This design was run with a modified .lib file in place of the original IHP SG13G2 PDK's. Gate delays, capacitances and power were changed (see the excerpt below), so these are not the results of the original IHP SG13G2. The PDK's .lef, .gds and wire RC files are unchanged.

--- config.mk ---
export PLATFORM = ihp-sg13g2
export DESIGN_NAME = abs_diff_err_monitor
export DESIGN_NICKNAME = d
export VERILOG_FILES = /design/src/rtl/abs_diff_eval_pkg.sv /design/src/rtl/abs_err_stage.sv /design/src/rtl/abs_diff_err_monitor.sv
export SDC_FILE = /design/constraint.sdc
export NUM_CORES = 1
export LEC_CHECK = 0
export BUFFER_PORTS_ARGS = -buffer_cell sg13g2_buf_4
export CELL_PAD_IN_SITES_DETAIL_PLACEMENT = 0
export CELL_PAD_IN_SITES_GLOBAL_PLACEMENT = 2
export CORE_ASPECT_RATIO = 1.2
export CORE_MARGIN = 24
export CORE_UTILIZATION = 38
export CTS_CLUSTER_DIAMETER = 60
export DETAILED_ROUTE_END_ITERATION = 8
export GPL_ROUTABILITY_DRIVEN = 0
export LIB_FILES = /design/modified/sg13g2_stdcell_typ_1p20V_25C.lib
export PLACE_DENSITY_LB_ADDON = 0.1
export SLEW_MARGIN = 10
export SYNTH_ARGS = -nofsm -noshare
export SYNTH_HDL_FRONTEND = slang
export SYNTH_SLANG_ARGS = --single-unit
--- constraint.sdc ---
create_clock -name clk -period 3.9 [get_ports clk]
set_clock_uncertainty 0.05 [all_clocks]
set_input_delay 0.78 -clock clk [delete_from_list [all_inputs] [get_ports clk]]
set_output_delay 0.78 -clock clk [all_outputs]
set_load 0.005 [all_outputs]
--- src/rtl/abs_diff_eval_pkg.sv ---
// Shared types and helpers for the absolute-difference error monitor.
package abs_diff_eval_pkg;

    // Run-level state of the monitor.
    typedef enum logic [1:0] {
        IDLE  = 2'd0,
        RUN   = 2'd1,
        DRAIN = 2'd2,
        DONE  = 2'd3
    } mon_state_e;

    // Error magnitude width: one bit wider than the wider of operand and
    // approximate-result widths so |approx - exact| never overflows.
    function automatic int err_width(input int w, input int ow);
        return ((w > ow) ? w : ow) + 1;
    endfunction

    // Exact |a-b| on 32-bit containers; callers zero-extend and truncate.
    function automatic logic [31:0] exact_abs_diff(input logic [31:0] a, input logic [31:0] b);
        return (a >= b) ? (a - b) : (b - a);
    endfunction

endpackage

--- src/rtl/abs_err_stage.sv ---
// Registered first pipeline stage: computes the exact |a-b| and the error
// magnitude of the approximate result, carrying operands and a valid bit.
module abs_err_stage
    import abs_diff_eval_pkg::*;
#(
    parameter  int W  = 6,
    parameter  int OW = 6,
    localparam int E  = err_width(W, OW)
) (
    input  logic          clk,
    input  logic          rst,
    input  logic          in_fire,
    input  logic [W-1:0]  in_a,
    input  logic [W-1:0]  in_b,
    input  logic [OW-1:0] in_approx,
    output logic          s1_valid,
    output logic [W-1:0]  s1_a,
    output logic [W-1:0]  s1_b,
    output logic [E-1:0]  s1_err
);

    logic          valid_q, valid_d;
    logic [W-1:0]  a_q, a_d;
    logic [W-1:0]  b_q, b_d;
    logic [E-1:0]  err_q, err_d;
    logic [W-1:0]  exact_w;
    logic [E-1:0]  exact_e;
    logic [E-1:0]  approx_e;

    // Exact difference, error magnitude and next-state of the stage registers.
    always_comb begin
        exact_w  = W'(exact_abs_diff(32'(in_a), 32'(in_b)));
        exact_e  = E'(exact_w);
        approx_e = E'(in_approx);
        valid_d  = in_fire;
        a_d      = a_q;
        b_d      = b_q;
        err_d    = err_q;
        if (in_fire) begin
            a_d   = in_a;
            b_d   = in_b;
            err_d = (approx_e >= exact_e) ? (approx_e - exact_e) : (exact_e - approx_e);
        end
    end

    // Stage registers; reset flushes the sample so nothing partial survives.
    always_ff @(posedge clk) begin
        if (rst) begin
            valid_q <= 1'b0;
            a_q     <= '0;
            b_q     <= '0;
            err_q   <= '0;
        end else begin
            valid_q <= valid_d;
            a_q     <= a_d;
            b_q     <= b_d;
            err_q   <= err_d;
        end
    end

    assign s1_valid = valid_q;
    assign s1_a     = a_q;
    assign s1_b     = b_q;
    assign s1_err   = err_q;

endmodule

--- src/rtl/abs_diff_err_monitor.sv ---
// Streaming error-metric collector: run FSM, handshake, and stage-2
// accumulators (counts, worst-case error with operands, saturating sum).
module abs_diff_err_monitor
    import abs_diff_eval_pkg::*;
#(
    parameter  int W     = 6,
    parameter  int OW    = 6,
    parameter  int CNT_W = 16,
    parameter  int SUM_W = 24,
    localparam int E     = err_width(W, OW)
) (
    input  logic             clk,
    input  logic             rst,
    input  logic             start,
    input  logic [CNT_W-1:0] n_samples,
    input  logic             in_valid,
    output logic             in_ready,
    input  logic [W-1:0]     in_a,
    input  logic [W-1:0]     in_b,
    input  logic [OW-1:0]    in_approx,
    output logic             busy,
    output logic             done,
    output logic [CNT_W-1:0] sample_cnt,
    output logic [CNT_W-1:0] err_cnt,
    output logic [E-1:0]     max_err,
    output logic [W-1:0]     wce_a,
    output logic [W-1:0]     wce_b,
    output logic [SUM_W-1:0] sum_err
);

    // Wide enough to hold sum + err without wrapping before the saturation test.
    localparam int               SW      = ((SUM_W > E) ? SUM_W : E) + 1;
    localparam logic [SUM_W-1:0] SUM_MAX = '1;

    mon_state_e       state_q, state_d;
    logic [CNT_W-1:0] n_q, n_d;
    logic [CNT_W-1:0] acc_q, acc_d;
    logic [CNT_W-1:0] sample_cnt_q, sample_cnt_d;
    logic [CNT_W-1:0] err_cnt_q, err_cnt_d;
    logic [E-1:0]     max_err_q, max_err_d;
    logic [W-1:0]     wce_a_q, wce_a_d;
    logic [W-1:0]     wce_b_q, wce_b_d;
    logic [SUM_W-1:0] sum_err_q, sum_err_d;
    logic             s2_valid_q, s2_valid_d;

    logic             fire;
    logic             start_ok;
    logic             s1_valid;
    logic [W-1:0]     s1_a;
    logic [W-1:0]     s1_b;
    logic [E-1:0]     s1_err;
    logic [SW-1:0]    sum_wide;

    // in_ready depends only on registered state, never on in_valid.
    assign in_ready = (state_q == RUN) && (acc_q < n_q);
    assign fire     = in_valid && in_ready;
    assign start_ok = start && ((state_q == IDLE) || (state_q == DONE));
    assign busy     = (state_q == RUN) || (state_q == DRAIN);
    assign done     = (state_q == DONE);

    abs_err_stage #(
        .W  (W),
        .OW (OW)
    ) u_stage1 (
        .clk       (clk),
        .rst       (rst),
        .in_fire   (fire),
        .in_a      (in_a),
        .in_b      (in_b),
        .in_approx (in_approx),
        .s1_valid  (s1_valid),
        .s1_a      (s1_a),
        .s1_b      (s1_b),
        .s1_err    (s1_err)
    );

    // Run FSM: launch, count accepted samples, drain both stages, hold results.
    always_comb begin
        state_d = state_q;
        n_d     = n_q;
        acc_d   = acc_q;
        case (state_q)
            IDLE, DONE: begin
                if (start) begin
                    n_d     = n_samples;
                    acc_d   = '0;
                    state_d = (n_samples == '0) ? DONE : RUN;
                end
            end
            RUN: begin
                if (fire) begin
                    acc_d = acc_q + CNT_W'(1);
                    if ((acc_q + CNT_W'(1)) == n_q) begin
                        state_d = DRAIN;
                    end
                end
            end
            DRAIN: begin
                if (!s1_valid && !s2_valid_q) begin
                    state_d = DONE;
                end
            end
            default: state_d = IDLE;
        endcase
    end

    // Stage-2 accumulators; a new run clears them before any sample arrives.
    always_comb begin
        sample_cnt_d = sample_cnt_q;
        err_cnt_d    = err_cnt_q;
        max_err_d    = max_err_q;
        wce_a_d      = wce_a_q;
        wce_b_d      = wce_b_q;
        sum_err_d    = sum_err_q;
        s2_valid_d   = s1_valid;
        sum_wide     = SW'(sum_err_q) + SW'(s1_err);
        if (start_ok) begin
            sample_cnt_d = '0;
            err_cnt_d    = '0;
            max_err_d    = '0;
            wce_a_d      = '0;
            wce_b_d      = '0;
            sum_err_d    = '0;
            s2_valid_d   = 1'b0;
        end else if (s1_valid) begin
            sample_cnt_d = sample_cnt_q + CNT_W'(1);
            if (s1_err != '0) begin
                err_cnt_d = err_cnt_q + CNT_W'(1);
            end
            sum_err_d = (sum_wide > SW'(SUM_MAX)) ? SUM_MAX : SUM_W'(sum_wide);
            // Strictly greater: on a tie the earlier sample's operands stay.
            if (s1_err > max_err_q) begin
                max_err_d = s1_err;
                wce_a_d   = s1_a;
                wce_b_d   = s1_b;
            end
        end
    end

    // State and metric registers.
    always_ff @(posedge clk) begin
        if (rst) begin
            state_q      <= IDLE;
            n_q          <= '0;
            acc_q        <= '0;
            sample_cnt_q <= '0;
            err_cnt_q    <= '0;
            max_err_q    <= '0;
            wce_a_q      <= '0;
            wce_b_q      <= '0;
            sum_err_q    <= '0;
            s2_valid_q   <= 1'b0;
        end else begin
            state_q      <= state_d;
            n_q          <= n_d;
            acc_q        <= acc_d;
            sample_cnt_q <= sample_cnt_d;
            err_cnt_q    <= err_cnt_d;
            max_err_q    <= max_err_d;
            wce_a_q      <= wce_a_d;
            wce_b_q      <= wce_b_d;
            sum_err_q    <= sum_err_d;
            s2_valid_q   <= s2_valid_d;
        end
    end

    assign sample_cnt = sample_cnt_q;
    assign err_cnt    = err_cnt_q;
    assign max_err    = max_err_q;
    assign wce_a      = wce_a_q;
    assign wce_b      = wce_b_q;
    assign sum_err    = sum_err_q;

endmodule

--- ihp-sg13g2_excerpts/config.mk ---
# Excerpt of ihp-sg13g2/config.mk
# A value set with ?= is a default, which the design's own settings replace.
export DONT_USE_CELLS += \
sg13g2_lgcp_1 \
sg13g2_sighold \
sg13g2_slgcp_1 \
sg13g2_dfrbp_2
export IO_PLACER_V ?= Metal2
export IO_PLACER_H ?= Metal3
export CORE_MARGIN ?= 17.5
export PLACE_DENSITY ?= 0.65
export MIN_ROUTING_LAYER    ?= Metal2
export MAX_ROUTING_LAYER    ?= Metal5
--- ihp-sg13g2_excerpts/tech.lef ---
# Excerpt of ihp-sg13g2/lef/sg13g2_tech.lef
LAYER Metal2
  TYPE ROUTING ;
  DIRECTION VERTICAL ;
  PITCH 0.48 ;
  WIDTH 0.20 ;
END Metal2
LAYER Metal3
  TYPE ROUTING ;
  DIRECTION HORIZONTAL ;
  PITCH 0.42 ;
  WIDTH 0.20 ;
END Metal3
LAYER Metal4
  TYPE ROUTING ;
  DIRECTION VERTICAL ;
  PITCH 0.48 ;
  WIDTH 0.20 ;
END Metal4
LAYER Metal5
  TYPE ROUTING ;
  DIRECTION HORIZONTAL ;
  PITCH 0.42 ;
  WIDTH 0.20 ;
END Metal5
# Excerpt of ihp-sg13g2/lef/sg13g2_stdcell.lef
SITE CoreSite
  CLASS CORE ;
  SIZE 0.48 BY 3.78 ;
END CoreSite
--- ihp-sg13g2_excerpts/setRC.tcl ---
# Excerpt of ihp-sg13g2/setRC.tcl
# kohm/um and pF/um, for estimates until the routed wires are extracted.
set_layer_rc -layer Metal2 -resistance 2.53519E-03 -capacitance 1.69121E-04
set_layer_rc -layer Metal3 -resistance 1.54329E-03 -capacitance 1.82832E-04
set_layer_rc -layer Metal4 -resistance 6.31424E-04 -capacitance 1.66454E-04
set_layer_rc -layer Metal5 -resistance 6.84051E-04 -capacitance 8.57431E-05
set_wire_rc -signal -resistance 2.07259E-03 -capacitance 1.73072E-04
set_wire_rc -clock -resistance 2.48603E-03 -capacitance 1.44812E-04
--- ihp-sg13g2_excerpts/modified/cells.lib ---
/* modified .lib (not the original values) */
/* An excerpt, not the whole library; the values are the modified ones that the flow read. It holds,
   for a selection of cell families, the type with the most instances after synthesis (run 1). Some
   cells of the worst setup path after layout (run 1) are included. Delay tables are given for some
   arcs of that path, cut to the rows and columns near its slews and loads. Of an arc's conditions,
   only those that set its delay on the path are kept. Further tables are examples, with their first
   few index points only. Everything else is left out. */
/* /design/modified/sg13g2_stdcell_typ_1p20V_25C.lib (modified) */
library (sg13g2_stdcell_typ_1p20V_25C) {
  delay_model : table_lookup;
  capacitive_load_unit (1,pf);
  leakage_power_unit : "1pW";
  time_unit : "1ns";
  voltage_unit : "1V";
  nom_voltage : 1.2;
  power_lut_template (POWER_7x7ds1) {
    variable_1 : input_transition_time;
    variable_2 : total_output_net_capacitance;
  }
  lu_table_template (TIMING_DELAY_7x7ds1) {
    variable_1 : input_net_transition;
    variable_2 : total_output_net_capacitance;
  }
  power_lut_template (passive_POWER_7x1ds1) {
    variable_1 : input_transition_time;
  }
  cell (sg13g2_a21oi_1) {
    area : 9.072;
    cell_leakage_power : 75.5548;
    pin (Y) {
      direction : "output";
      function : "!((A1*A2)+B1)";
    }
    pin (A1) {
      direction : "input";
      capacitance : 0.00268239;
    }
    pin (A2) {
      direction : "input";
      capacitance : 0.00271405;
    }
    pin (B1) {
      direction : "input";
      capacitance : 0.00256168;
    }
  }
  cell (sg13g2_a21oi_2) {
    area : 14.5152;
    pin (Y) {
      direction : "output";
      function : "!((A1*A2)+B1)";
      timing () {
        related_pin : "A2";
        timing_sense : negative_unate;
        timing_type : combinational;
        cell_fall (TIMING_DELAY_7x7ds1) {
          index_1 ("0.0966, 0.174, 0.3294");
          index_2 ("0.001, 0.0468");
          values ( \
            "0.0948067, 0.241931", \
            "0.119559, 0.28646", \
            "0.15358, 0.360001" \
          );
        }
      }
    }
    pin (A1) {
      direction : "input";
      capacitance : 0.00517361;
    }
    pin (A2) {
      direction : "input";
      capacitance : 0.00541145;
    }
    pin (B1) {
      direction : "input";
      capacitance : 0.0050197;
    }
  }
  cell (sg13g2_and2_1) {
    area : 9.072;
    cell_leakage_power : 79.8138;
    pin (X) {
      direction : "output";
      function : "(A*B)";
      timing () {
        related_pin : "A";
        timing_sense : positive_unate;
        timing_type : combinational;
        cell_rise (TIMING_DELAY_7x7ds1) {
          index_1 ("0.0186, 0.0966, 0.174");
          index_2 ("0.001, 0.0234");
          values ( \
            "0.0656345, 0.133731", \
            "0.0975023, 0.166563", \
            "0.118415, 0.188293" \
          );
        }
      }
    }
    pin (A) {
      direction : "input";
      capacitance : 0.00211032;
    }
    pin (B) {
      direction : "input";
      capacitance : 0.00210498;
    }
  }
  cell (sg13g2_buf_1) {
    area : 7.2576;
    cell_leakage_power : 65.087;
    pin (X) {
      direction : "output";
      function : "A";
    }
    pin (A) {
      direction : "input";
      capacitance : 0.00165227;
    }
  }
  cell (sg13g2_buf_4) {
    area : 14.5152;
    pin (X) {
      direction : "output";
      function : "A";
      timing () {
        related_pin : "A";
        timing_sense : positive_unate;
        timing_type : combinational;
        cell_fall (TIMING_DELAY_7x7ds1) {
          index_1 ("0.0186, 0.0966, 0.174");
          index_2 ("0.001, 0.0936");
          values ( \
            "0.0736846, 0.149442", \
            "0.117817, 0.194765", \
            "0.14694, 0.226349" \
          );
        }
      }
    }
    pin (A) {
      direction : "input";
      capacitance : 0.00270257;
    }
  }
  cell (sg13g2_dfrbpq_1) {
    area : 48.9888;
    cell_leakage_power : 234.837;
    pin (Q) {
      direction : "output";
      function : "IQ";
      timing () {
        related_pin : "CLK";
        timing_sense : non_unate;
        timing_type : rising_edge;
        cell_rise (TIMING_DELAY_7x7ds1) {
          index_1 ("0.0186, 0.0966, 0.174");
          index_2 ("0.001, 0.0234, 0.039");
          values ( \
            "0.229779, 0.325687, 0.389362", \
            "0.285008, 0.381762, 0.445607", \
            "0.322741, 0.419318, 0.483146" \
          );
        }
      }
    }
    pin (CLK) {
      direction : "input";
      capacitance : 0.00276968;
      internal_power () {
        rise_power (passive_POWER_7x1ds1) {
          index_1 ("0.0186, 0.0966");
          values ( \
            "0.00927931, 0.00895482" \
          );
        }
      }
    }
    pin (D) {
      direction : "input";
      capacitance : 0.00141962;
    }
    pin (RESET_B) {
      direction : "input";
      capacitance : 0.00508666;
    }
    ff (IQ,IQN) {
      clear : "RESET_B'";
      clocked_on : "CLK";
      next_state : "D";
    }
  }
  cell (sg13g2_inv_1) {
    area : 5.4432;
    cell_leakage_power : 30.2415;
    pin (Y) {
      direction : "output";
      function : "!(A)";
      timing () {
        related_pin : "A";
        timing_sense : negative_unate;
        timing_type : combinational;
        cell_rise (TIMING_DELAY_7x7ds1) {
          index_1 ("0.0186, 0.0966, 0.174");
          index_2 ("0.001, 0.0234");
          values ( \
            "0.0252946, 0.104423", \
            "0.0489951, 0.156676", \
            "0.0608349, 0.198067" \
          );
        }
      }
    }
    pin (A) {
      direction : "input";
      capacitance : 0.00203589;
    }
  }
  cell (sg13g2_mux2_1) {
    area : 18.144;
    cell_leakage_power : 120.706;
    pin (X) {
      direction : "output";
      function : "(!S*A0)+(S*A1)";
      timing () {
        related_pin : "S";
        timing_sense : negative_unate;
        timing_type : combinational;
        when : "(A0 * !A1)";
        cell_fall (TIMING_DELAY_7x7ds1) {
          index_1 ("0.174, 0.3294, 0.6408");
          index_2 ("0.001, 0.0234, 0.039");
          values ( \
            "0.324687, 0.435377, 0.496526", \
            "0.375954, 0.486802, 0.547782", \
            "0.450941, 0.561829, 0.622969" \
          );
        }
      }
    }
    pin (A0) {
      direction : "input";
      capacitance : 0.00247469;
    }
    pin (A1) {
      direction : "input";
      capacitance : 0.0025673;
    }
    pin (S) {
      direction : "input";
      capacitance : 0.00449478;
    }
  }
  cell (sg13g2_nand2_1) {
    area : 7.2576;
    cell_leakage_power : 73.121;
    pin (Y) {
      direction : "output";
      function : "!(A*B)";
      internal_power () {
        related_pin : "B";
        rise_power (POWER_7x7ds1) {
          index_1 ("0.0186, 0.0966");
          index_2 ("0.001, 0.0234");
          values ( \
            "0.00230178, 0.00247588", \
            "0.00212177, 0.00231524" \
          );
        }
      }
    }
    pin (A) {
      direction : "input";
      capacitance : 0.0026262;
    }
    pin (B) {
      direction : "input";
      capacitance : 0.00271009;
    }
  }
  cell (sg13g2_nand2b_2) {
    area : 14.5152;
    pin (Y) {
      direction : "output";
      function : "!(!A_N*B)";
      timing () {
        related_pin : "A_N";
        timing_sense : positive_unate;
        timing_type : combinational;
        cell_fall (TIMING_DELAY_7x7ds1) {
          index_1 ("0.0186, 0.0966");
          index_2 ("0.001, 0.0468");
          values ( \
            "0.139795, 0.312467", \
            "0.203162, 0.376207" \
          );
        }
      }
    }
    pin (A_N) {
      direction : "input";
      capacitance : 0.00200171;
    }
    pin (B) {
      direction : "input";
      capacitance : 0.00511025;
    }
  }
  cell (sg13g2_nor2_1) {
    area : 7.2576;
    cell_leakage_power : 56.388;
    pin (Y) {
      direction : "output";
      function : "!(A+B)";
      internal_power () {
        related_pin : "B";
        rise_power (POWER_7x7ds1) {
          index_1 ("0.0186, 0.0966");
          index_2 ("0.001, 0.0234, 0.039");
          values ( \
            "0.00225438, 0.00267604, 0.00267857", \
            "0.00217019, 0.00242041, 0.00245625" \
          );
        }
      }
    }
    pin (A) {
      direction : "input";
      capacitance : 0.00258458;
    }
    pin (B) {
      direction : "input";
      capacitance : 0.0024812;
    }
  }
  cell (sg13g2_nor4_1) {
    area : 10.8864;
    pin (Y) {
      direction : "output";
      function : "!(A+B+C+D)";
      timing () {
        related_pin : "A";
        timing_sense : negative_unate;
        timing_type : combinational;
        cell_fall (TIMING_DELAY_7x7ds1) {
          index_1 ("0.174, 0.3294, 0.6408");
          index_2 ("0.001, 0.0234");
          values ( \
            "0.104967, 0.208708", \
            "0.141675, 0.279836", \
            "0.19174, 0.384186" \
          );
        }
      }
    }
    pin (A) {
      direction : "input";
      capacitance : 0.00253874;
    }
    pin (B) {
      direction : "input";
      capacitance : 0.00255255;
    }
    pin (C) {
      direction : "input";
      capacitance : 0.00252648;
    }
    pin (D) {
      direction : "input";
      capacitance : 0.0024077;
    }
  }
  cell (sg13g2_o21ai_1) {
    area : 9.072;
    cell_leakage_power : 63.32;
    pin (Y) {
      direction : "output";
      function : "!((A1+A2)*B1)";
      timing () {
        related_pin : "A1";
        timing_sense : negative_unate;
        timing_type : combinational;
        cell_rise (TIMING_DELAY_7x7ds1) {
          index_1 ("0.0186, 0.0966, 0.174");
          index_2 ("0.001, 0.0234, 0.039");
          values ( \
            "0.0735256, 0.24599, 0.364082", \
            "0.104883, 0.281635, 0.400039", \
            "0.125272, 0.312142, 0.430979" \
          );
        }
      }
    }
    pin (A1) {
      direction : "input";
      capacitance : 0.00246123;
    }
    pin (A2) {
      direction : "input";
      capacitance : 0.00243864;
    }
    pin (B1) {
      direction : "input";
      capacitance : 0.00234303;
    }
  }
  cell (sg13g2_or4_1) {
    area : 14.5152;
    cell_leakage_power : 86.8763;
    pin (X) {
      direction : "output";
      function : "(A+B+C+D)";
      timing () {
        related_pin : "C";
        timing_sense : positive_unate;
        timing_type : combinational;
        cell_fall (TIMING_DELAY_7x7ds1) {
          index_1 ("0.0186, 0.0966");
          index_2 ("0.001, 0.0234");
          values ( \
            "0.249357, 0.379316", \
            "0.287798, 0.418714" \
          );
        }
      }
    }
    pin (A) {
      direction : "input";
      capacitance : 0.002769;
    }
    pin (B) {
      direction : "input";
      capacitance : 0.00267195;
    }
    pin (C) {
      direction : "input";
      capacitance : 0.0026369;
    }
    pin (D) {
      direction : "input";
      capacitance : 0.00254905;
    }
  }
  cell (sg13g2_tiehi) {
    area : 7.2576;
    cell_leakage_power : 41.2269;
    pin (L_HI) {
      direction : "output";
      function : "1";
    }
  }
  cell (sg13g2_xnor2_1) {
    area : 14.5152;
    cell_leakage_power : 93.4882;
    pin (Y) {
      direction : "output";
      function : "!(A^B)";
      timing () {
        related_pin : "A";
        timing_sense : non_unate;
        timing_type : combinational;
        cell_rise (TIMING_DELAY_7x7ds1) {
          index_1 ("0.0186, 0.0966, 0.174");
          index_2 ("0.001, 0.0234, 0.039");
          values ( \
            "0.0582038, 0.199464, 0.295691", \
            "0.0876734, 0.233884, 0.330501", \
            "0.105981, 0.263613, 0.361064" \
          );
        }
      }
    }
    pin (A) {
      direction : "input";
      capacitance : 0.00460987;
    }
    pin (B) {
      direction : "input";
      capacitance : 0.00417241;
    }
  }
}
The following results are with the modified .lib, not the original.
=== The excerpt's cells in the synthesized netlist (run 1) ===
{| class="wikitable"
|+ Cells by type
! library cell !! number !! total area (um2)
|-
| dfrbpq_1 || 128 || 6270.6
|-
| nor2_1 || 104 || 754.8
|-
| nand2_1 || 98 || 711.2
|-
| buf_1 || 82 || 595.1
|-
| a21oi_1 || 78 || 707.6
|-
| o21ai_1 || 67 || 607.8
|-
| and2_1 || 51 || 462.7
|-
| xnor2_1 || 47 || 682.2
|-
| inv_1 || 45 || 244.9
|-
| mux2_1 || 35 || 635.0
|-
| nor4_1 || 9 || 98.0
|-
| or4_1 || 6 || 87.1
|-
| a21oi_2 || 3 || 43.5
|-
| nand2b_2 || 2 || 29.0
|-
| buf_4 || 1 || 14.5
|-
| tiehi || 1 || 7.3
|-
| other types (20) || 232 || 2608.7
|-
| all cells || 989 || 14560.1
|}

=== Worst setup path after layout (run 1), arc by arc ===
Loads are pin plus wire capacitance. Wire resistance can move a delay away from a plain table lookup.

* Path type: in2reg
* Input arrival: 0.7800 ns

{| class="wikitable"
|+ Arcs
! library cell !! pins !! edges !! wire delay to the input (ns) !! input transition (ns) !! load (pF) !! arc delay (ns)
|-
| buf_4 || A to X || fall to fall || 0.0000 || 0.0001 || 0.0159 || 0.0753
|-
| nand2b_2 || A_N to Y || fall to fall || 0.0001 || 0.0305 || 0.0071 || 0.1723
|-
| a221oi_1 || B2 to Y || fall to rise || 0.0001 || 0.0633 || 0.0166 || 0.3636
|-
| a21o_1 || A2 to X || rise to rise || 0.0003 || 0.3649 || 0.0155 || 0.3215
|-
| nand2_2 || A to Y || rise to fall || 0.0003 || 0.1091 || 0.0038 || 0.0966
|-
| a221oi_1 || A1 to Y || fall to rise || 0.0000 || 0.0667 || 0.0138 || 0.3308
|-
| a21oi_2 || A2 to Y || rise to fall || 0.0002 || 0.3210 || 0.0101 || 0.1922
|-
| nor3_1 || A to Y || fall to rise || 0.0001 || 0.1141 || 0.0104 || 0.2347
|-
| nor4_1 || A to Y || rise to fall || 0.0001 || 0.2134 || 0.0061 || 0.1398
|-
| nor3_2 || B to Y || fall to rise || 0.0001 || 0.0919 || 0.0285 || 0.2622
|-
| mux2_1 || S to X || rise to fall || 0.0003 || 0.2586 || 0.0075 || 0.3848
|-
| or4_1 || C to X || fall to fall || 0.0001 || 0.0795 || 0.0029 || 0.2903
|-
| nand3_1 || C to Y || fall to rise || 0.0000 || 0.0625 || 0.0018 || 0.0850
|}

* Arrival time: 3.7308 ns
* Data required time: 4.0457 ns
* Setup slack: 0.3149 ns

The following results are with the modified .lib, not the original.
==> summary.md, run 1 <==
| Metric | Value |
|---|---|
| Synth warn | 1 |
| Hold-fix buffers, CTS | 0 |
| Clock power share | 0.421 |
| CP max FO | 6 |
| Wire length on Metal4 | 480 um |
| Worst Path Arrival | 3.73 ns |
| Die ar. | 59500 um^2 |
| RSZ-0062 raised after global routing | false |
| ANT cells | 0 |
| Number of antenna violations at the first check in global routing | 0 |
| P_leak | 901 nW |
| R2r setup slk | 0.58 ns |
| Routed WL per cell | 24.1 um |
| Via density | 5.56 |
| Mapped Area | 14600 um^2 |
| Clk sinks | 128 |
| Outcome | complete, but fails checks |
| Final Cell Area | 18300 um^2 |
| Clk buf depth | 3 |
| Required @ worst endpoint | 4.05 ns |
| Min-Delay Path Class | reg -> reg |
| Hold Path End | s2_valid_q$_SDFF_PP0_ |
| Initial detailed-routing violation count | 330 |
| Post-DP Area | 16800 um^2 |
| Max-Cap Viols | 0 |
| Cell variety after synth | 36 |
| Worst r2r src | acc_q[1]$_SDFFE_PP0P_ |
| Initial DRT Pass Iterations | 4 |
| Vias | 6926 |
| Total power | 3.30 mW |
| HP Start | u_stage1.s1_valid$_SDFF_PP0_ |
| Max-fanout violation count | 1 |
| Die X | 227 um |
| Die Span Y | 262 um |
| Gate Count Post-Synth | 989 |
| Sequential share of the synthesized area | 0.431 |
| Switching power | 0.661 mW |
| Vias in the first global route | 7334 |
| Worst Tran Pin Value | 0.765 ns |
| Fraction of layout cells with a size suffix above 1 | 0.138 |
| Remaining DRCs | 0 |
| TritonCTS Buffers | 49 |
| HPWL Detailed | 23600 um |
| Tap Cells | 0 |
| Pins Over Slew Limit | 0 |
| Starting Density | 0.385 |
| Largest net degree at the start of global routing | 17 |
| Critical Path End Type | flop |
| GR Overflow Total | 0 |
| Final hold viol count | 0 |
| Worst-path clk slew | 0.03 ns |
| Row count | 56 |
| H-tree levels | 5 |
| Synth Register Bits | 128 |
| PostCTS Resize Cnt | 0 |
| Worst VDD drop | 14.5 mV |
| Io pins | 116 |
| Worst R2R End | state_q[1]$_SDFFE_PP0P_ |
| Total GRT Usage | 0.0684 |
| Routed Antenna Nets | 0 |
| Final #Nets | 1285 |
| Cell-internal power | 2.64 mW |
| Finish-stage setup viols | 0 |
| Clk root buf | buf_8 |
| CTS tree | built |
| Post-CTS Setup Bufs | 0 |
| Sw Share | 0.200 |
| Synthesis-to-finish area growth | 25.8% |
| Crit Path Category | in -> reg |
| Metal2 wire length | 15600 um |
| Detailed Route WL | 30000 um |
| Worst rel slew slack | 0.695 |
| Min Hold Slack | 0.346 ns |
| Wire length on Metal3 | 13900 um |
| First-pass GRT wire length | 47800 um |
| Post-Route Setup TNS | 0 ns |
| Hold path depth | 2 |
| Worst skew pair latency | 0.39 ns |
| Fmax | 279 MHz |
| Synth Area per Inst | 14.7 um^2 |
| Comb power frac | 0.106 |
| Fin crit share | 0.919 |
| PortBufs | 114 |
| Core footprint | 37800 um^2 |
| Critical Path Start Type | input pin |
| Flop pwr share | 0.473 |
| Failing checks | fanout limit |
| Power Dens Cells | 180 nW/um^2 |
| R2R cell count | 11 |
| Final period demand of the worst path | 3.59 ns |
==> state kept, by name (all words and copies together), names as in the netlist <==
register           count
u_stage1.s1_a          6
sum_err               24
u_stage1.s1_err        6
sample_cnt            16
err_cnt               16
u_stage1.s1_b          6
u_stage1.s1_valid      1
s2_valid_q             1
wce_b                  6
state_q                2
wce_a                  6
max_err                6
acc_q                 16
n_q                   16
==> critical path: stages <==
cell and delay (ns):
buf_4 0.08, nand2b_2 0.17, a221oi_1 0.36, a21o_1 0.32
nand2_2 0.10, a221oi_1 0.33, a21oi_2 0.19, nor3_1 0.23
nor4_1 0.14, nor3_2 0.26, mux2_1 0.38, or4_1 0.29
nand3_1 0.09
==> placed cells by master, fill, tap and decap left out, types with 23 or more instances in the layout <==
cell / count
nor3_1: 23
xnor2_1: 47
nor2_1: 104
buf_8: 33
nand3_1: 38
and2_1: 51
a21oi_1: 78
nand2_1: 98
dfrbpq_1: 128
nand2b_1: 27
tiehi: 128
o21ai_1: 67
buf_1: 61
buf_4: 114
xor2_1: 25
mux2_1: 35
inv_1: 45
==> cell families after synthesis <==
kind of cell | after synthesis | share of synthesized area
muxes | 35 | 0.0436
other | 2 | 0.000997
DFF | 128 | 0.431
AOI/OAI and AO/OA | 184 | 0.125
buffers and inverters | 140 | 0.0692
xor gates and xnor gates | 72 | 0.0718
and+or+nand+nor | 428 | 0.258
==> area by class of cell <==
type	instances	area, um^2
Inverter	45	245
Tie cell	129	936
Timing Repair Buffer	175	2100
Fill cell	2262	19500
Sequential cell	128	6270
Clock buffer	49	1500
Multi-Input combinational cell	719	7270
==> layer usage <==
metal,GRT usage,share of wire
Metal3,0.115,0.46
Metal5,0,0.00040
Metal4,0.0000734,0.016
Metal2,0.164,0.52
==> power by group through the flow <==
stage               combinational [mW]  sequential, mW  clock (mW)
floorplan                        0.269            1.56           0
global placement                 0.354            1.58           0
detailed placement               0.352            1.58           0
CTS                              0.354            1.56        1.42
global route                     0.398            1.57        1.49
finish                           0.350            1.56        1.39
==> worst max path at each step <==
| stage | startpoint | end | slack [ns] | cells past startpoint |
|---|---|---|---|---|
| floorplan | in_b[2] | u_stage1.s1_err[2]$_SDFFE_PP0P_ | 0.27 | 15 |
| global placement | in_b[2] | u_stage1.s1_err[2]$_SDFFE_PP0P_ | 0.03 | 13 |
| detailed placement | in_b[2] | u_stage1.s1_err[2]$_SDFFE_PP0P_ | -0.06 | 13 |
| CTS | in_b[2] | u_stage1.s1_err[2]$_SDFFE_PP0P_ | 0.36 | 13 |
| global route | in_b[2] | u_stage1.s1_err[2]$_SDFFE_PP0P_ | 0.02 | 13 |
| finish | in_b[2] | u_stage1.s1_err[3]$_SDFFE_PP0P_ | 0.31 | 13 |
==> cell usage after synthesis, drive strengths merged <==
cell type	n	area (um^2)
nand4	12	131
dfrbpq	128	6270
a221oi	16	232
a22oi	11	119
nand3b	5	63.5
a21o	9	114
nor2b	20	189
and4	14	203
nand3	38	345
inv	45	245
or3	3	38.1
nand2	99	722
or2	2	18.1
nor3	24	225
a21oi	81	751
mux2	35	635
o21ai	67	608
xnor2	47	682
buf	95	762
nand2b	29	274
and2	51	463
nor2	104	755
tielo	1	7.26
xor2	25	363
or4	6	87.1
and3	12	152
nor4	9	98.0
tiehi	1	7.26
==> metrics by stage <==
stage / util / worst slack, ns / cells
CTS: 0.485 / 0.361 / 1245
floorplan: - / 0.265 / 1116
global placement: 0.445 / 0.0339 / 1196
detailed placement: 0.445 / -0.0609 / 1196
global route: 0.485 / 0.0212 / 1245
finish: 0.485 / 0.315 / 1245
(Power assumes the default switching activity.)
==> run 2: changes to the inputs <==
Settings changed: SYNTH_HIERARCHICAL set to 1.
The following results are with the modified .lib, not the original.
==> run 2 against run 1 <==
Maximum frequency up 0.28%; the flow still finishes with violations (fanout limit); sequential power about the same; hold slack better by 0.040 ns; critical path depth unchanged; flip-flop and latch count up 1; combinational power up 9.1%; total power up 1.5%; register-to-register slack better by 0.28 ns; sequential share of layout area down 1.5 points; worst setup slack better by 0.010 ns; critical path type unchanged; highest routed layer is now Metal4; largest power group unchanged; critical endpoint is now u_stage1/s1_err[1]$_SDFFE_PP0P_.
==> summary.md, run 2 <==
| Metric | Value |
|---|---|
| Critical Path End Type | flop |
| Max-fanout violation count | 1 |
| Synthesis-to-finish area growth | 22.6% |
| Fmax | 280 MHz |
| Post-Layout Cell Count | 1363 |
| Most used DFF post-synth | dfrbpq_1 |
| Final Core Density | 0.475 |
| Mapped Area | 15800 um^2 |
| Die Span Y | 271 um |
| ANT cells | 0 |
| Power Dens Cells | 173 nW/um^2 |
| Sequential share of the synthesized area | 0.401 |
| Cell variety after synth | 42 |
| Yosys top cell by area | dfrbpq_1 |
| Fin crit share | 0.917 |
| Total power | 3.35 mW |
| Total GRT Usage | 0.0712 |
| Top cells by area, synth | dfrbpq_1 40%, a21oi_1 6.1%, nand2_1 5.8% |
| Metal3 usage in global routing | 0.109 |
| Min-Delay Path Class | reg -> reg |
| P_leak | 979 nW |
| Crit Path Category | in -> reg |
| Largest net degree at the start of global routing | 17 |
| Outcome | complete, but fails checks |
| Finish-stage setup viols | 0 |
| Final hold viol count | 0 |
| Gate Count Post-Synth | 1094 |
| GR Overflow Total | 0 |
| Die X | 234 um |
| Worst rel slew slack | 0.752 |
| Core footprint | 40700 um^2 |
| Post-synth top area share | 0.401 |
| Post-CTS Setup Bufs | 0 |
| Remaining DRCs | 0 |
| Tap Cells | 0 |
| Initial detailed-routing violation count | 351 |
| RSZ-0062 raised after global routing | false |
| Post-Route Setup TNS | 0 ns |
| Worst VDD drop | 4.61 mV |
| GR Util Metal2 | 0.184 |
| Synth Register Bits | 129 |
| Clk sinks | 129 |
| CP max FO | 8 |
| Initial DRT Pass Iterations | 4 |
| Failing checks | fanout limit |
| Setup slack after layout | 0.325 ns |
| Vias | 7917 |
| Critical Path Start Type | input pin |
| Metal2 wire length | 19300 um |
| PortBufs | 115 |
| Most frequent cells in the layout | 129 x dfrbpq_1, 129 x tiehi, 125 x nand2_1 |
| CP max-delay cell | a221oi_1 |
| Wire length on Metal4 | 514 um |
| Detailed Route WL | 34000 um |
| Io pins | 116 |
| Clk root buf | buf_8 |
| Routed WL per cell | 24.9 um |
| Vias in the first global route | 8034 |
| Fraction of layout cells with a size suffix above 1 | 0.136 |
| Row count | 58 |
| Commonest cells in the netlist | 129 x dfrbpq_1, 125 x nand2_1, 106 x a21oi_1 |
| Pre-CTS WS | -0.0384 ns |
| Worst path max stage delay | 0.46 ns |
| Hold-fix buffers, CTS | 0 |
| Layout fillers | 2558 |
| Global routing's busiest layer | Metal2 |
| TritonCTS Buffers | 49 |
| Worst Path Arrival | 3.71 ns |
| Via density | 5.81 |
| Die ar. | 63400 um^2 |
| Clk buf depth | 3 |
| Worst Tran Pin Value | 0.621 ns |
| GR Metal4 Demand/Resource | 0 |
| Synth Area per Inst | 14.4 um^2 |
| CTS tree | built |
| Synth warn | 4 |
| HPWL Detailed | 27100 um |
| Max-Cap Viols | 0 |
| Most frequent cell after synthesis | dfrbpq_1 |
| Number of antenna violations at the first check in global routing | 0 |
| Final #Nets | 1402 |
| Critical-path cell list | buf_4 > nor2b_1 > a21oi_2 > a221oi_1 > a221oi_1 > a221oi_1 > buf_1 > a21oi_1 > nor4_1 > nor4_1 > a221oi_1 > nand4_1 > nand3b_1 |
| Final period demand of the worst path | 3.57 ns |
| Pins Over Slew Limit | 0 |
| Worst-path clk slew | 0.03 ns |
| PostCTS Resize Cnt | 0 |
| Placed cell count | 1313 |
| First-pass GRT wire length | 52800 um |
| Required @ worst endpoint | 4.03 ns |
| Largest register FFs | 24 |
| Crit-path most repeated cell | a221oi_1 |
| Worst skew pair latency | 0.40 ns |
| Wire length on Metal3 | 14200 um |
| Routed Antenna Nets | 0 |
| H-tree levels | 5 |
| Starting Density | 0.387 |
## run 2: changes by cell type after synthesis, sizes merged, moves of 10 or more
cell,change
nand2,+26
nor2,-16
nand2b,+43
nor2b,+10
a21oi,+27
and2,-28
a21o,+20
mux2,-31
nand4,+11
xnor2,-11
## run 2: path summary, 6_finish.rpt
check	from	to	slack, ns	cells past startpoint
setup / recovery	in_b[1]	u_stage1/s1_err[1]$_SDFFE_PP0P_	0.33	13
hold / removal	err_cnt[15]$_SDFFE_PP0P_	err_cnt[15]$_SDFFE_PP0P_	0.39	2
setup reg to reg	acc_q[2]$_SDFFE_PP0P_	state_q[1]$_SDFFE_PP0P_	0.86	9
hold reg to reg	err_cnt[15]$_SDFFE_PP0P_	err_cnt[15]$_SDFFE_PP0P_	0.39	2
## run 2: report_power, final
group	switching, mW	internal (mW)
Combinational	0.217	0.165
Clock	0.445	0.952
Sequential	0.0261	1.54
Total	0.688	2.66
## run 2: cell type report
type / count / area (um^2) / area share
Sequential cell: 129 / 6320 / 0.327
Multi-Input combinational cell: 829 / 8160 / 0.422
Tie cell: 130 / 943 / 0.0488
Inverter: 42 / 230 / 0.0119
Clock buffer: 50 / 1520 / 0.0785
Timing Repair Buffer: 183 / 2160 / 0.112
## run 2: routing by layer
layer,share of wire,up-vias
Metal1,-,4255
Metal2,0.57,3563
Metal3,0.42,99
Metal4,0.015,0
Metal5,0,-
## run 2: critical path: cells and delay by family
kind,cells,cell delay (ns)
buf+inv,2,0.34
simple gates,5,0.94
compound gates,6,1.64
## run 2: stage by stage
step,hold slack [ns],cell area [um^2]
6_report,0.386,19300
5_1_grt,0.413,19300
4_1_cts,0.396,19300
3_5_place_dp,0.377,17800
3_3_place_gp,0.377,17800
2_1_floorplan,0.339,16700
## run 2: logic make-up after synthesis
kind of cell    share of synthesized area
simple gates                        0.287
compound gates                      0.162
buf+inv                            0.0801
flops                               0.401
xor+xnor                           0.0645
mux                               0.00460
other cells                       0.00138
==> run 3: changes to the inputs <==
==> constraint.sdc (replaced) <==
create_clock -name clk -period 3.9 [get_ports clk]
set_clock_uncertainty 0.05 [all_clocks]
set_input_delay 0.585 -clock clk [delete_from_list [all_inputs] [get_ports clk]]
set_output_delay 0.585 -clock clk [all_outputs]
set_load 0.005 [all_outputs]
The following results are with the modified .lib, not the original.
==> run 3 against run 2 <==
The run still ends with fanout limit unresolved; combinational power about the same; critical endpoint unchanged; sequential share of layout area is essentially flat; flip-flop and latch count did not move; total power up 0.23%; final cell count barely moved; largest cell class unchanged; worst setup slack improved by 0.20 ns; hold slack lost 0.0041 ns; critical path depth stayed put; via count about the same.
==> summary.md, run 3 (synthesis results as in run 2) <==
| Metric | Value |
|---|---|
| PortBufs | 115 |
| Core footprint | 40700 um^2 |
| Starting Density | 0.387 |
| Clk sinks | 129 |
| Post-Layout Cell Count | 1362 |
| Io pins | 116 |
| Final period demand of the worst path | 3.37 ns |
| Vias in the first global route | 7965 |
| Finish-stage setup viols | 0 |
| First-pass GRT wire length | 52100 um |
| Routed WL per cell | 24.9 um |
| Placed cell count | 1312 |
| Synthesis-to-finish area growth | 22.6% |
| Worst rel slew slack | 0.768 |
| Metal2 wire length | 19200 um |
| Min-Delay Path Class | reg -> reg |
| PostCTS Resize Cnt | 0 |
| Total GRT Usage | 0.0706 |
| Fin crit share | 0.865 |
| Most frequent cells in the layout | 129 x dfrbpq_1, 129 x tiehi, 125 x nand2_1 |
| GR Overflow Total | 0 |
| Worst VDD drop | 5.88 mV |
| Hold-fix buffers, CTS | 0 |
| Layout fillers | 2516 |
| Outcome | complete, but fails checks |
| Vias | 7916 |
| Wire length on Metal4 | 621 um |
| Max-fanout violation count | 1 |
| Worst Path Arrival | 3.52 ns |
| Max-Cap Viols | 0 |
| Final hold viol count | 0 |
| Clk buf depth | 3 |
| Initial DRT Pass Iterations | 4 |
| Die Span Y | 271 um |
| CP max FO | 7 |
| Detailed Route WL | 33900 um |
| Min Hold Slack | 0.382 ns |
| Worst Tran Pin Value | 0.583 ns |
| Row count | 58 |
| Failing checks | fanout limit |
| Final Cell Area | 19300 um^2 |
| Tap Cells | 0 |
| Clk root buf | buf_8 |
| Largest net degree at the start of global routing | 17 |
| Final Core Density | 0.475 |
| Power Dens Cells | 174 nW/um^2 |
| Die X | 234 um |
| H-tree levels | 5 |
| Final #Nets | 1401 |
| ANT cells | 0 |
| TritonCTS Buffers | 49 |
| Critical Path Start Type | input pin |
| Critical Path End Type | flop |
| Fraction of layout cells with a size suffix above 1 | 0.137 |
| CTS tree | built |
| Routed Antenna Nets | 0 |
| Post-Route Setup TNS | 0 ns |
| Die ar. | 63400 um^2 |
| Initial detailed-routing violation count | 461 |
| Number of antenna violations at the first check in global routing | 0 |
| Required @ worst endpoint | 4.04 ns |
| Wire length on Metal3 | 14100 um |
| Crit Path Category | in -> reg |
| Fmax | 297 MHz |
| Worst skew pair latency | 0.40 ns |
| P_leak | 983 nW |
| Worst-path clk slew | 0.03 ns |
| Post-CTS Setup Bufs | 0 |
| Post-DP Area | 17800 um^2 |
| Remaining DRCs | 0 |
| HPWL Detailed | 26700 um |
| RSZ-0062 raised after global routing | false |
| Via density | 5.81 |
| Largest register FFs | 24 |
| Pins Over Slew Limit | 0 |
-- run 3: routing by layer --
| layer | vias to the layer above | global-route usage | part of all wire |
|---|---|---|---|
| Metal1 | 4246 | - | - |
| Metal2 | 3537 | 0.185 | 0.57 |
| Metal3 | 133 | 0.106 | 0.42 |
| Metal4 | 0 | 0 | 0.018 |
| Metal5 | - | 0 | 0 |
-- run 3: report_power, final --
part / switching, mW / internal, mW
clock network: 0.454 / 0.952
logic: 0.217 / 0.165
registers: 0.0239 / 1.54
total: 0.695 / 2.66
-- run 3: metrics by stage --
| step | worst slack, ns | total power [mW] |
|---|---|---|
| after floorplan | 0.605 | 1.86 |
| after global placement | 0.245 | 1.97 |
| after detailed placement | 0.160 | 1.97 |
| after CTS | 0.583 | 3.39 |
| after global routing | 0.219 | 3.51 |
| final | 0.528 | 3.36 |
-- run 3: final timing paths --
check                           startpoint                         endpoint  slack (ns)  depth (start not counted)
hold / removal    err_cnt[15]$_SDFFE_PP0P_         err_cnt[15]$_SDFFE_PP0P_        0.38                          2
setup reg to reg     acc_q[3]$_SDFFE_PP0P_          state_q[1]$_SDFFE_PP0P_        0.92                          8
hold reg to reg   err_cnt[15]$_SDFFE_PP0P_         err_cnt[15]$_SDFFE_PP0P_        0.38                          2
setup / recovery                   in_a[5]  u_stage1/s1_err[1]$_SDFFE_PP0P_        0.53                         13
-- run 3: critical path, cell delays in order --
cell	delay (ns)
buf_4	0.09
inv_1	0.11
o21ai_1	0.24
nand2_1	0.34
buf_1	0.21
or4_2	0.39
nand3_1	0.14
nand4_1	0.35
nor4_1	0.25
nor4_1	0.15
a221oi_1	0.27
nand4_1	0.26
nand3b_1	0.13
-- run 3: layout make-up --
type	count	area, um^2	area share
flip-flops and latches	129	6320	0.327
tie cells	130	943	0.0488
clock buffers	50	1520	0.0786
repair buffers	182	2160	0.112
multi-input cells	829	8160	0.422
inverters	42	230	0.0119
